## src/rtl/kp_pkg.sv

```systemverilog
// Shared types and constants for the hex keypad scanner.
package kp_pkg;

    typedef enum logic [1:0] {
        SCAN     = 2'd0,
        DEBOUNCE = 2'd1,
        HELD     = 2'd2
    } kp_state_e;

    // Column 0 strobed (active-low) coming out of reset
    localparam logic [3:0] COLS_RESET = 4'b1110;

    // Key map indexed [row][col]; each 16-bit row holds col3..col0, left to right.
    // r0: 1 2 3 A | r1: 4 5 6 B | r2: 7 8 9 C | r3: 0 F E D
    localparam logic [3:0][3:0][3:0] KEY_MAP = 64'hDEF0_C987_B654_A321;

    function automatic logic [3:0] key_lookup(input logic [1:0] row, input logic [1:0] col);
        return KEY_MAP[row][col];
    endfunction

    // Index of the active-low strobe in a one-hot column pattern
    function automatic logic [1:0] col_index(input logic [3:0] cols);
        case (cols)
            4'b1110: return 2'd0;
            4'b1101: return 2'd1;
            4'b1011: return 2'd2;
            4'b0111: return 2'd3;
            default: return 2'd0;
        endcase
    endfunction

endpackage

```

## src/rtl/kp_scan_tick.sv

```systemverilog
// Free-running column window timer: one tick every SCAN_DIV clocks.
module kp_scan_tick #(
    parameter int SCAN_DIV = 100000
) (
    input  logic clk,
    input  logic rst_n,
    output logic tick
);

    localparam int CW = (SCAN_DIV > 1) ? $clog2(SCAN_DIV) : 1;
    localparam logic [CW-1:0] LAST = CW'(SCAN_DIV - 1);

    logic [CW-1:0] count_q;
    logic [CW-1:0] count_d;

    // Count 0..SCAN_DIV-1 and wrap
    always_comb begin
        count_d = (count_q == LAST) ? '0 : count_q + 1'b1;
    end

    // Counter register
    always_ff @(posedge clk or negedge rst_n) begin
        if (!rst_n) begin
            count_q <= '0;
        end else begin
            count_q <= count_d;
        end
    end

    assign tick = (count_q == LAST);

endmodule

```

## src/rtl/hex_keypad_scanner.sv

```systemverilog
// 4x4 hex keypad scanner: column strobing, debounce FSM, key decode and entry shift register.
module hex_keypad_scanner
    import kp_pkg::*;
#(
    parameter int SCAN_DIV       = 100000,
    parameter int DEBOUNCE_SCANS = 4
) (
    input  logic        clk,
    input  logic        rst_n,
    input  logic [3:0]  rows,
    input  logic        clear,
    output logic [3:0]  cols,
    output logic [3:0]  key_code,
    output logic        key_valid,
    output logic        key_held,
    output logic [15:0] entry
);

    localparam int CNT_W = $clog2(DEBOUNCE_SCANS + 1);
    localparam logic [CNT_W-1:0] CNT_LAST = CNT_W'(DEBOUNCE_SCANS);

    logic            tick;
    logic [3:0]      rows_meta_q, rows_sync_q;
    kp_state_e       state_q, state_d;
    logic [CNT_W-1:0] cnt_q, cnt_d, cnt_inc;
    logic [1:0]      row_idx_q, row_idx_d;
    logic [3:0]      cols_q, cols_d, cols_rot;
    logic [3:0]      key_code_q, key_code_d;
    logic            key_valid_q, key_valid_d;
    logic            key_held_q, key_held_d;
    logic [15:0]     entry_q, entry_d;
    logic [3:0]      row_low;
    logic            is_none, is_single, accept;
    logic [1:0]      sample_row;

    kp_scan_tick #(.SCAN_DIV(SCAN_DIV)) u_tick (
        .clk   (clk),
        .rst_n (rst_n),
        .tick  (tick)
    );

    // Two-flop synchronizer for the asynchronous row returns; idle rows read all-high
    always_ff @(posedge clk or negedge rst_n) begin
        if (!rst_n) begin
            rows_meta_q <= 4'hF;
            rows_sync_q <= 4'hF;
        end else begin
            rows_meta_q <= rows;
            rows_sync_q <= rows_meta_q;
        end
    end

    // Classify the synchronized row sample as NONE, SINGLE or MULTI and find the low row
    always_comb begin
        row_low    = ~rows_sync_q;
        is_none    = (row_low == 4'h0);
        is_single  = $onehot(row_low);
        sample_row = 2'd0;
        case (row_low)
            4'b0001: sample_row = 2'd0;
            4'b0010: sample_row = 2'd1;
            4'b0100: sample_row = 2'd2;
            4'b1000: sample_row = 2'd3;
            default: sample_row = 2'd0;
        endcase
    end

    // Scan/debounce/hold FSM; everything advances only on the window tick
    always_comb begin
        state_d     = state_q;
        cnt_d       = cnt_q;
        row_idx_d   = row_idx_q;
        cols_d      = cols_q;
        key_code_d  = key_code_q;
        key_valid_d = 1'b0;
        key_held_d  = key_held_q;
        accept      = 1'b0;
        cnt_inc     = cnt_q + 1'b1;
        cols_rot    = {cols_q[2:0], cols_q[3]};
        if (tick) begin
            case (state_q)
                SCAN: begin
                    if (is_single) begin
                        row_idx_d = sample_row;
                        if (DEBOUNCE_SCANS == 1) begin
                            accept = 1'b1;
                        end else begin
                            cnt_d   = CNT_W'(1);
                            state_d = DEBOUNCE;
                        end
                    end else begin
                        cols_d = cols_rot;
                    end
                end
                DEBOUNCE: begin
                    if (is_single && (sample_row == row_idx_q)) begin
                        if (cnt_inc == CNT_LAST) begin
                            accept = 1'b1;
                        end else begin
                            cnt_d = cnt_inc;
                        end
                    end else begin
                        cnt_d   = '0;
                        cols_d  = cols_rot;
                        state_d = SCAN;
                    end
                end
                HELD: begin
                    if (is_none) begin
                        if (cnt_inc == CNT_LAST) begin
                            key_held_d = 1'b0;
                            cnt_d      = '0;
                            cols_d     = cols_rot;
                            state_d    = SCAN;
                        end else begin
                            cnt_d = cnt_inc;
                        end
                    end else begin
                        cnt_d = '0;
                    end
                end
                default: begin
                    state_d = SCAN;
                    cnt_d   = '0;
                    cols_d  = COLS_RESET;
                end
            endcase
        end
        if (accept) begin
            key_code_d  = key_lookup(sample_row, col_index(cols_q));
            key_valid_d = 1'b1;
            key_held_d  = 1'b1;
            cnt_d       = '0;
            state_d     = HELD;
        end
    end

    // Entry word: clear beats a simultaneous accepted nibble
    always_comb begin
        entry_d = entry_q;
        if (clear) begin
            entry_d = 16'h0000;
        end else if (key_valid_q) begin
            entry_d = {entry_q[11:0], key_code_q};
        end
    end

    // State and output registers
    always_ff @(posedge clk or negedge rst_n) begin
        if (!rst_n) begin
            state_q     <= SCAN;
            cnt_q       <= '0;
            row_idx_q   <= 2'd0;
            cols_q      <= COLS_RESET;
            key_code_q  <= 4'h0;
            key_valid_q <= 1'b0;
            key_held_q  <= 1'b0;
            entry_q     <= 16'h0000;
        end else begin
            state_q     <= state_d;
            cnt_q       <= cnt_d;
            row_idx_q   <= row_idx_d;
            cols_q      <= cols_d;
            key_code_q  <= key_code_d;
            key_valid_q <= key_valid_d;
            key_held_q  <= key_held_d;
            entry_q     <= entry_d;
        end
    end

    assign cols      = cols_q;
    assign key_code  = key_code_q;
    assign key_valid = key_valid_q;
    assign key_held  = key_held_q;
    assign entry     = entry_q;

endmodule
```

## config.mk

```make
export PLATFORM = asap7
export DESIGN_NAME = hex_keypad_scanner
export DESIGN_NICKNAME = d
export VERILOG_FILES = /design/src/rtl/kp_pkg.sv /design/src/rtl/kp_scan_tick.sv /design/src/rtl/hex_keypad_scanner.sv
export SDC_FILE = /design/constraint.sdc
export NUM_CORES = 1
export LEC_CHECK = 0
export ABC_AREA = 0
export BUFFER_PORTS_ARGS = -buffer_cell BUFx2_ASAP7_75t_R
export CORE_MARGIN = 1
export CORE_UTILIZATION = 35
export CORNER = BC
export CTS_CLUSTER_SIZE = 30
export DETAILED_ROUTE_END_ITERATION = 8
export SLEW_MARGIN = 10
export SYNTH_ARGS = -nofsm -noshare
export SYNTH_HDL_FRONTEND = slang
export SYNTH_HIERARCHICAL = 1
export SYNTH_MINIMUM_KEEP_SIZE = 0
export SYNTH_SLANG_ARGS = --single-unit
```

## constraint.sdc

```tcl
# times in ps, capacitances in fF
create_clock -name clk -period 290 [get_ports clk]
set_clock_uncertainty 10 [all_clocks]
set_input_delay 14.5 -clock clk [delete_from_list [all_inputs] [get_ports clk]]
set_output_delay 14.5 -clock clk [all_outputs]
set_load 0.5 [all_outputs]
```

==> metrics.json, run 1 <==
{
  "wire_length_of_the_first_global_routing_pass_um": 1230,
  "setup_violations": 0,
  "post_synth_main_area_contributors": "DFFASRHQNx1_ASAP7_75t_R 50%, OA211x2_ASAP7_75t_R 5.8%, XOR2x2_ASAP7_75t_R 5.1%",
  "h-tree-depth": 3,
  "worst_path_clk_slew_ps": 16,
  "tritoncts_buffers": 9,
  "wl_per_cell_um": 1.48,
  "peakVddDrop_mv": 3.50,
  "pwr_density_cell_nw_per_um2": 8330,
  "route.layer.m2.wl_um": 299,
  "first_global_vias": 2778,
  "fin_hold_ws_ps": 0.553,
  "period_minus_slack_ps": 270,
  "post_drt_via_cell_ratio": 5.99,
  "maxSlewHeadroom": 0.443,
  "synth_cells": 294,
  "starting_density_of_the_core": 0.358,
  "cp_max_fo": 5,
  "clock-sinks": 58,
  "p_leak_uw": 0.0266,
  "antenna_cells_inserted": 0,
  "ant_nets_after_route": 0,
  "max-clock-path-buffers": 2,
  "final-hold-violation-count": 0,
  "floorplan.rows": 41,
  "overflow": 0,
  "timing.setup.critical_path_class": "reg -> reg",
  "grt_setup_unrepaired": "false",
  "dieArea_sq_um": 176,
  "wl_m4_um": 42,
  "dr_total_vias": 2937,
  "globalplace.congestion": 0.515,
  "io_pins": 33,
  "timing.final.max_slew_violations": 0,
  "drt-initial-drc-count": 86,
  "syn_area_sq_um": 44.3,
  "cts.root.buffer_cell": "BUFx4_ASAP7_75t_R",
  "timing_worst_slew_pin_value_ps": 178,
  "placeableCoreArea_sq_um": 124,
  "hold_class": "in -> async",
  "outcome": "finished, final reports clean",
  "cpMostUsedCell": "AND4x1_ASAP7_75t_R",
  "timing.max_cap.violations": 0,
  "hpwlAfterDp_um": 519,
  "area_share_of_the_largest_cell_type_after_synthesis": 0.496,
  "num-nets-final": 411,
  "ys_async_rst_share": 1.00,
  "path_cells": "AND4x1 > AND4x1 > AND3x1 > INVx1 > OR5x1 > AO32x1 > NOR2x1 > OA21x2",
  "endpoint_kind": "flop",
  "yosys.area.top_type": "DFFASRHQNx1_ASAP7_75t_R",
  "die_width_um": 13.3,
  "drc": 0,
  "cts_tree": "built",
  "startpoint_kind_of_the_worst_setup_timing_path": "flop",
  "post_synth.cell_area_avg_sq_um": 0.151,
  "critical-path-max-stage-delay_ps": 51,
  "grt_util_all_layers": 0.0529,
  "synth.lib_cells_used.distinct": 38,
  "cp.required_ps": 313,
  "drt_first_pass_iters": 3,
  "m3WireLength_um": 357,
  "worst_path_max_delay_cell": "DFFASRHQNx1_ASAP7_75t_R",
  "fmaxAchievable_mhz": 3700,
  "syn_to_final_growth_pct": 21.1,
  "post_cts.resized_instances": 0,
  "synth_sequential_area_ratio": 0.496,
  "synthFlopType": "DFFASRHQNx1_ASAP7_75t_R",
  "synth_seq_cells": 58,
  "drt_wl_total_um": 724,
  "clkLatencyLatePin_ps": 46,
  "pin_count_of_the_biggest_net_entering_global_routing": 49,
  "cp_data_arrival_time_ps": 293,
  "port-buffer-count": 32,
  "post_route_core_utilization": 0.434,
  "setup_tns_ps": 0,
  "synthesis.yosys.warnings": 33,
  "post-route-period-util": 0.931,
  "die_y_um": 13.3,
  "drive_above_1_share": 0.365
}
-- power breakdown --
part | internal [uW] | switching [uW]
clock | 112 | 117
combinational | 13.6 | 21.1
sequential | 180 | 3.73
total | 305 | 141
-- Yosys cell counts, drive strengths merged (2+ instances only) --
| cell type | instances |
|---|---|
| DFFASRHQN | 58 |
| INV | 48 |
| OA211 | 22 |
| NAND2 | 20 |
| BUF | 15 |
| XOR2 | 15 |
| AND2 | 14 |
| AO21 | 13 |
| NOR2 | 13 |
| OA21 | 13 |
| OR4 | 9 |
| AND3 | 8 |
| OR3 | 7 |
| AND4 | 6 |
| OAI21 | 6 |
| AO32 | 4 |
| OR5 | 4 |
| OR2 | 3 |
| AOI21 | 2 |
| TIEHI | 2 |
| XNOR2 | 2 |
-- layout by cell type, fill, tap and decap left out, types with 3 or more instances in the layout --
master,n
AND2x2_ASAP7_75t_R,14
AND3x1_ASAP7_75t_R,8
AND4x1_ASAP7_75t_R,6
AO21x1_ASAP7_75t_R,13
AO32x1_ASAP7_75t_R,4
BUFx2_ASAP7_75t_R,49
BUFx3_ASAP7_75t_R,9
BUFx4_ASAP7_75t_R,9
DFFASRHQNx1_ASAP7_75t_R,58
INVx1_ASAP7_75t_R,45
INVx2_ASAP7_75t_R,3
NAND2x1_ASAP7_75t_R,19
NOR2x1_ASAP7_75t_R,13
OA211x2_ASAP7_75t_R,22
OA21x2_ASAP7_75t_R,13
OAI21x1_ASAP7_75t_R,6
OR3x1_ASAP7_75t_R,7
OR4x1_ASAP7_75t_R,9
OR5x1_ASAP7_75t_R,4
TIEHIx1_ASAP7_75t_R,58
XOR2x2_ASAP7_75t_R,14
-- path summary, 6_finish.rpt --
path                                                   from                           end  slack, ps  depth (start not counted)
worst min register to register     rows_meta_q[2]$_DFF_PN1_      rows_sync_q[2]$_DFF_PN1_         20                          1
min in group clk                                    rows[0]      rows_meta_q[0]$_DFF_PN1_          3                          5
max in group asynchronous                             rst_n  u_tick/count_q[16]$_DFF_PN0_        198                          3
worst max register to register  u_tick/count_q[8]$_DFF_PN0_           cols[0]$_DFFE_PN0P_         20                          8
worst max-delay path            u_tick/count_q[8]$_DFF_PN0_           cols[0]$_DFFE_PN0P_         20                          8
worst min-delay path                                  rst_n  u_tick/count_q[14]$_DFF_PN0_        0.6                          2
-- flip-flops by register name, summed over array words and instances, names as in the netlist, 2 cells and up --
signal	count
entry	16
state_q	2
key_code	4
rows_sync_q	4
rows_meta_q	4
u_tick/count_q	17
cnt_q	3
cols	4
row_idx_q	2
-- critical path, delay by kind of cell (launching register included) --
| kind | cells | cell delay, ps |
|---|---|---|
| buffers and inverters | 1 | 12 |
| and+or+nand+nor | 5 | 128 |
| DFF | 1 | 51 |
| AOI/OAI and AO/OA | 2 | 53 |
-- through the flow --
stage	power [uW]	cell area, sq um	setup WS [ps]	cells
6_report	447	53.7	20.0	490
3_3_place_gp	218	50.8	26.5	458
2_1_floorplan	211	46.8	11.2	350
3_5_place_dp	218	50.8	23.6	458
4_1_cts	451	53.7	20.7	490
5_1_grt	463	53.7	12.8	490
-- what timing repair did --
| item | CTS | global route |
|---|---|---|
| setup buffers | 0 | 0 |
| hold buffers | 17 | 0 |
| endpoints found under the hold margin | 27 | 0 |
-- logic make-up after synthesis --
kind of cell | after synthesis | share of synthesized area
AOI/OAI and AO/OA | 68 | 0.176
other | 2 | 0.00197
buffers and inverters | 63 | 0.0813
and+or+nand+nor | 86 | 0.183
DFF | 58 | 0.496
xor gates and xnor gates | 17 | 0.0618
-- area by class of cell --
type	count	area, sq um
fillers	621	70.1
flip-flops and latches	58	22.0
multi-input cells	171	18.6
repair buffers	58	4.36
tie cells	58	2.54
well taps	82	2.39
inverters	48	2.14
clock buffers	11	1.27
clock inverters	4	0.321
-- routing by layer --
layer	global-route usage	vias up	part of all wire
M4	0.0146	33	0.058
M7	0	-	0
M2	0.118	1652	0.41
M3	0.105	103	0.49
M5	0.0233	0	0.033
M1	-	1149	-
M6	0	0	0
(Power assumes the default switching activity.)
==> inputs of run 2 (changes only) <==
--- a/config.mk
+++ b/config.mk
@@ -6,12 +6,12 @@
 export NUM_CORES = 1
 export LEC_CHECK = 0
 export ABC_AREA = 0
-export BUFFER_PORTS_ARGS = -buffer_cell BUFx2_ASAP7_75t_R
 export CORE_MARGIN = 1
 export CORE_UTILIZATION = 35
 export CORNER = BC
 export CTS_CLUSTER_SIZE = 30
 export DETAILED_ROUTE_END_ITERATION = 8
+export DONT_BUFFER_PORTS = 1
 export SLEW_MARGIN = 10
 export SYNTH_ARGS = -nofsm -noshare
 export SYNTH_HDL_FRONTEND = slang
==> metrics.json, run 2 (same netlist as run 1, synthesis figures left out) <==
{
  "timing_worst_slew_pin_value_ps": 210,
  "hold_class": "in -> reg",
  "cts.root.buffer_cell": "BUFx4_ASAP7_75t_R",
  "worst_hold_startpoint": "clear",
  "p_leak_uw": 0.0249,
  "drc": 0,
  "starting_density_of_the_core": 0.358,
  "overflow": 0,
  "worst_hold_path.endpoint": "entry[4]$_DFFE_PN0P_",
  "wire_length_of_the_first_global_routing_pass_um": 1270,
  "dr_total_vias": 2885,
  "pin_count_of_the_biggest_net_entering_global_routing": 59,
  "final_cell_mix": "58 x DFFASRHQNx1_ASAP7_75t_R, 58 x TIEHIx1_ASAP7_75t_R, 45 x INVx1_ASAP7_75t_R",
  "period_minus_slack_ps": 269,
  "wl_per_cell_um": 1.66,
  "dieArea_sq_um": 176,
  "post_drt_via_cell_ratio": 6.24,
  "drive_above_1_share": 0.318,
  "drt_first_pass_iters": 3,
  "cp_data_arrival_time_ps": 292,
  "clock-sinks": 58,
  "fin_hold_ws_ps": 4.80,
  "ant_nets_after_route": 0,
  "timing.final.max_slew_violations": 0,
  "worst-r2r-setup-slack_ps": 21,
  "r2r_start": "u_tick/count_q[8]$_DFF_PN0_",
  "cts_tree": "built",
  "cp.buffers_inverters": 1,
  "clkLatencyLatePin_ps": 46,
  "cts.hold.buffers_added": 21,
  "peakVddDrop_mv": 4.02,
  "reg2regPathDepth": 8,
  "path_cells": "AND4x1 > AND4x1 > AND3x1 > INVx1 > OR5x1 > AO32x1 > NOR2x1 > OA21x2",
  "setup_tns_ps": 0,
  "drt-initial-drc-count": 80,
  "endpoint_kind": "flop",
  "globalplace.congestion": 0.542,
  "cp_max_fo": 5,
  "worst_path_max_delay_cell": "DFFASRHQNx1_ASAP7_75t_R",
  "fmaxAchievable_mhz": 3720,
  "tritoncts_buffers": 9,
  "cp.required_ps": 313,
  "grt_util_all_layers": 0.0556,
  "post_cts.resized_instances": 0,
  "max_flop_register": "u_tick/count_q",
  "placeableCoreArea_sq_um": 124,
  "io_pins": 33,
  "pwr_density_cell_nw_per_um2": 9290,
  "floorplan.rows": 41,
  "cpLargestDelayFamily": "simple AND/OR/NAND/NOR gates",
  "post-route-period-util": 0.927,
  "h-tree-depth": 3,
  "drt_wl_total_um": 765,
  "largest_register_ffs": 17,
  "maxSlewHeadroom": 0.344,
  "cpMostUsedCell": "AND4x1_ASAP7_75t_R",
  "hpwlAfterDp_um": 517,
  "outcome": "finished, final reports clean",
  "cts_post_setup_buffers_inserted": 0,
  "first_global_vias": 2673,
  "timing.max_cap.violations": 0,
  "startpoint_kind_of_the_worst_setup_timing_path": "flop",
  "final-hold-violation-count": 0,
  "die_width_um": 13.3,
  "whs_path_depth": 2,
  "worst_path_clk_slew_ps": 16,
  "antenna_cells_inserted": 0,
  "setup_violations": 0,
  "timing.setup.critical_path_class": "reg -> reg",
  "syn_to_final_growth_pct": 16.8,
  "design_power_total_uw": 481,
  "grt_setup_unrepaired": "false",
  "max-clock-path-buffers": 2,
  "critical-path-max-stage-delay_ps": 52,
  "critical_path.reg2reg.endpoint": "cols[2]$_DFFE_PN1P_",
  "num-nets-final": 382,
  "die_y_um": 13.3,
  "port-buffer-count": 0
}
==> run 2: worst max path at each step <==
stage | from | endpoint | slack, ps | cells past startpoint
4_1_cts | u_tick/count_q[8]$_DFF_PN0_ | cols[1]$_DFFE_PN1P_ | 21 | 8
5_1_grt | u_tick/count_q[8]$_DFF_PN0_ | cols[3]$_DFFE_PN1P_ | 14 | 8
6_report | u_tick/count_q[8]$_DFF_PN0_ | cols[2]$_DFFE_PN1P_ | 21 | 8
2_1_floorplan | u_tick/count_q[0]$_DFF_PN0_ | cols[0]$_DFFE_PN0P_ | 11 | 9
3_5_place_dp | u_tick/count_q[8]$_DFF_PN0_ | cols[3]$_DFFE_PN1P_ | 23 | 8
3_3_place_gp | u_tick/count_q[8]$_DFF_PN0_ | cols[3]$_DFFE_PN1P_ | 27 | 8
==> run 2: report_power, final <==
group          internal, uW  switching, uW  leakage [uW]
registers               180           3.91       0.00602
clock network           145            118       0.00150
logic                  13.0           21.3        0.0174
==> run 2: final cells by class <==
class | count | area [sq um]
fillers | 592 | 72.0
flip-flops and latches | 58 | 22.0
multi-input cells | 171 | 18.6
tie cells | 58 | 2.54
well taps | 82 | 2.39
repair buffers | 29 | 2.22
inverters | 48 | 2.14
clock buffers | 13 | 1.63
clock inverters | 3 | 0.233
==> run 2: per-layer routing <==
metal / up-vias / global-route usage / wire length, um
M1: 1090 / - / -
M2: 1640 / 0.119 / 304
M3: 124 / 0.108 / 369
M4: 31 / 0.0268 / 64
M5: 0 / 0.0210 / 27
M6: 0 / 0 / 0
M7: - / 0 / 0
==> run 2: through the flow <==
stage | cell area, sq um | util | std cells | setup WS [ps]
floorplan | 46.8 | - | 350 | 11.2
global placement | 48.3 | 0.390 | 424 | 26.9
detailed placement | 48.3 | 0.390 | 424 | 23.0
CTS | 51.7 | 0.418 | 461 | 20.7
global route | 51.8 | 0.419 | 462 | 13.7
finish | 51.8 | 0.419 | 462 | 21.2
==> run 2: worst reg2reg max path, delay by kind of cell (launching register included) <==
| family | cells | stage delay [ps] |
|---|---|---|
| buffers and inverters | 1 | 12 |
| flip-flops | 1 | 52 |
| AO/OA/AOI/OAI | 2 | 53 |
| AND/OR/NAND/NOR | 5 | 129 |
==> inputs of run 3 (changes only) <==
--- a/config.mk
+++ b/config.mk
@@ -6,12 +6,15 @@
 export NUM_CORES = 1
 export LEC_CHECK = 0
 export ABC_AREA = 0
+export CELL_PAD_IN_SITES_DETAIL_PLACEMENT = 0
+export CELL_PAD_IN_SITES_GLOBAL_PLACEMENT = 1
 export CORE_MARGIN = 1
 export CORE_UTILIZATION = 35
 export CORNER = BC
 export CTS_CLUSTER_SIZE = 30
 export DETAILED_ROUTE_END_ITERATION = 8
 export DONT_BUFFER_PORTS = 1
+export PLACE_DENSITY_LB_ADDON = 0.1
 export SLEW_MARGIN = 10
 export SYNTH_ARGS = -nofsm -noshare
 export SYNTH_HDL_FRONTEND = slang
==> constraint.sdc (replaced) <==
# times in ps, capacitances in fF
create_clock -name clk -period 290 [get_ports clk]
set_clock_uncertainty 10 [all_clocks]
set_input_delay 14.5 -clock clk [delete_from_list [all_inputs] [get_ports clk]]
set_output_delay 14.5 -clock clk [all_outputs]
set_load 10 [all_outputs]
==> metrics.json, run 3 (same netlist as run 1, synthesis figures left out) <==
{
  "final-hold-violation-count": 0,
  "pin_count_of_the_biggest_net_entering_global_routing": 59,
  "drt-initial-drc-count": 49,
  "drt_wl_total_um": 769,
  "r2r_start": "u_tick/count_q[13]$_DFF_PN0_",
  "startpoint_kind_of_the_worst_setup_timing_path": "flop",
  "num-nets-final": 385,
  "pwr_density_cell_nw_per_um2": 9020,
  "dieArea_sq_um": 176,
  "fin_cells": 465,
  "route.layer.m2.wl_um": 316,
  "worst_path_max_delay_cell": "DFFASRHQNx1_ASAP7_75t_R",
  "highest_layer": "M5",
  "syn_to_final_growth_pct": 17.3,
  "floorplan.rows": 41,
  "critical-path-max-stage-delay_ps": 50,
  "post_cts.resized_instances": 0,
  "cts_post_setup_buffers_inserted": 0,
  "sequential_cell_fraction_of_total_power": 0.392,
  "path_cells": "AND4x1 > AND4x1 > AND3x1 > INVx1 > OR5x1 > AO32x1 > NOR2x1 > OA21x2",
  "h-tree-depth": 3,
  "cts.hold.buffers_added": 21,
  "m3WireLength_um": 367,
  "cp_data_arrival_time_ps": 295,
  "die_y_um": 13.3,
  "port-buffer-count": 0,
  "clkLatencyLatePin_ps": 46,
  "cp.required_ps": 312,
  "hpwlAfterDp_um": 519,
  "drc": 0,
  "critical_path.reg2reg.endpoint": "cols[0]$_DFFE_PN0P_",
  "timing.max_cap.violations": 0,
  "grt_util_all_layers": 0.0573,
  "endpoint_kind": "flop",
  "period_minus_slack_ps": 273,
  "p_leak_uw": 0.0252,
  "worst_path_clk_slew_ps": 15,
  "timing.final.max_slew_violations": 0,
  "cellInternalPower_uw": 335,
  "hold_class": "in -> async",
  "setup_tns_ps": 0,
  "cpLargestDelayFamily": "simple AND/OR/NAND/NOR gates",
  "overflow": 0,
  "clock-sinks": 58,
  "reg2regPathDepth": 8,
  "cts_tree": "built",
  "wl_m4_um": 58,
  "switching_power_as_a_share_of_total_power": 0.286,
  "final_cell_mix": "58 x DFFASRHQNx1_ASAP7_75t_R, 58 x TIEHIx1_ASAP7_75t_R, 45 x INVx1_ASAP7_75t_R",
  "grt_setup_unrepaired": "false",
  "starting_density_of_the_core": 0.358,
  "cp.buffers_inverters": 1,
  "netSwitchingPower_uw": 134,
  "cpMostUsedCell": "AND4x1_ASAP7_75t_R",
  "max_flop_register": "u_tick/count_q",
  "setup_violations": 0,
  "io_pins": 33,
  "die_width_um": 13.3,
  "maxSlewHeadroom": 0.359,
  "dr_total_vias": 2840,
  "comb_power_share": 0.072,
  "worst-r2r-setup-slack_ps": 17,
  "antenna_cells_inserted": 0,
  "cp_max_fo": 5,
  "wire_length_of_the_first_global_routing_pass_um": 1280,
  "post-route-period-util": 0.942,
  "outcome": "finished, final reports clean",
  "timing.setup.critical_path_class": "reg -> reg",
  "cts.root.buffer_cell": "BUFx4_ASAP7_75t_R",
  "drive_above_1_share": 0.324,
  "first_global_vias": 2631,
  "tritoncts_buffers": 9,
  "number_of_instances_in_the_placed_design": 428,
  "ant_nets_after_route": 0,
  "drt_first_pass_iters": 4,
  "share_clk_of_total_power": 0.536,
  "fmaxAchievable_mhz": 3660,
  "largest_register_ffs": 17,
  "peakVddDrop_mv": 4.42,
  "post_drt_via_cell_ratio": 6.11,
  "globalplace.congestion": 0.541,
  "max-clock-path-buffers": 2,
  "timing_worst_slew_pin_value_ps": 205,
  "wl_per_cell_um": 1.65,
  "placeableCoreArea_sq_um": 124
}
-- run 3: changes by cell type in the layout (fill, tap and decap cells not counted) --
cell / delta
BUFx2_ASAP7_75t_R: +1
BUFx8_ASAP7_75t_R: +1
INVx4_ASAP7_75t_R: -1
BUFx12_ASAP7_75t_R: -1
INVx3_ASAP7_75t_R: -1
BUFx3_ASAP7_75t_R: +4
-- run 3: area by class of cell --
type	count	area, sq um
Clock inverter	1	0.0729
Sequential cell	58	22.0
Clock buffer	15	1.72
Tap cell	82	2.39
Multi-Input combinational cell	171	18.6
Timing Repair Buffer	32	2.49
Tie cell	58	2.54
Inverter	48	2.14
Fill cell	612	71.7
-- run 3: stage by stage --
| step | hold WS (ps) | setup WS (ps) | power [uW] | utilization | instance area (sq um) |
|---|---|---|---|---|---|
| after CTS | 2.30 | 17.2 | 475 | 0.420 | 52.0 |
| after global placement | -7.48 | 23.3 | 210 | 0.393 | 48.7 |
| after global routing | 0.984 | 7.82 | 488 | 0.420 | 52.0 |
| after detailed placement | -8.04 | 20.3 | 210 | 0.393 | 48.7 |
| final | 2.81 | 16.8 | 469 | 0.420 | 52.0 |
| after floorplan | -21.3 | 11.1 | 211 | - | 46.8 |
-- run 3: routing by layer --
metal | track usage | up-vias
M6 | 0 | 0
M4 | 0.0225 | 33
M1 | - | 1096
M7 | 0 | -
M5 | 0.0245 | 0
M2 | 0.129 | 1600
M3 | 0.108 | 111
-- run 3: power groups by stage --
stage / logic (uW) / registers (uW) / clock network (uW)
floorplan: 25.5 / 185 / 0
global placement: 21.4 / 188 / 0
detailed placement: 21.4 / 188 / 0
CTS: 33.9 / 184 / 258
global route: 36.6 / 184 / 268
finish: 33.9 / 184 / 251
-- run 3: worst max path at each step --
| stage | startpoint | end | slack [ps] | depth (start not counted) |
|---|---|---|---|---|
| final | u_tick/count_q[13]$_DFF_PN0_ | cols[0]$_DFFE_PN0P_ | 17 | 8 |
| after global routing | u_tick/count_q[13]$_DFF_PN0_ | cols[0]$_DFFE_PN0P_ | 8 | 8 |
| after CTS | u_tick/count_q[13]$_DFF_PN0_ | cols[0]$_DFFE_PN0P_ | 17 | 8 |
| after detailed placement | u_tick/count_q[13]$_DFF_PN0_ | cols[0]$_DFFE_PN0P_ | 20 | 8 |
| after global placement | u_tick/count_q[13]$_DFF_PN0_ | cols[1]$_DFFE_PN1P_ | 23 | 8 |
| after floorplan | u_tick/count_q[0]$_DFF_PN0_ | cols[1]$_DFFE_PN1P_ | 11 | 9 |
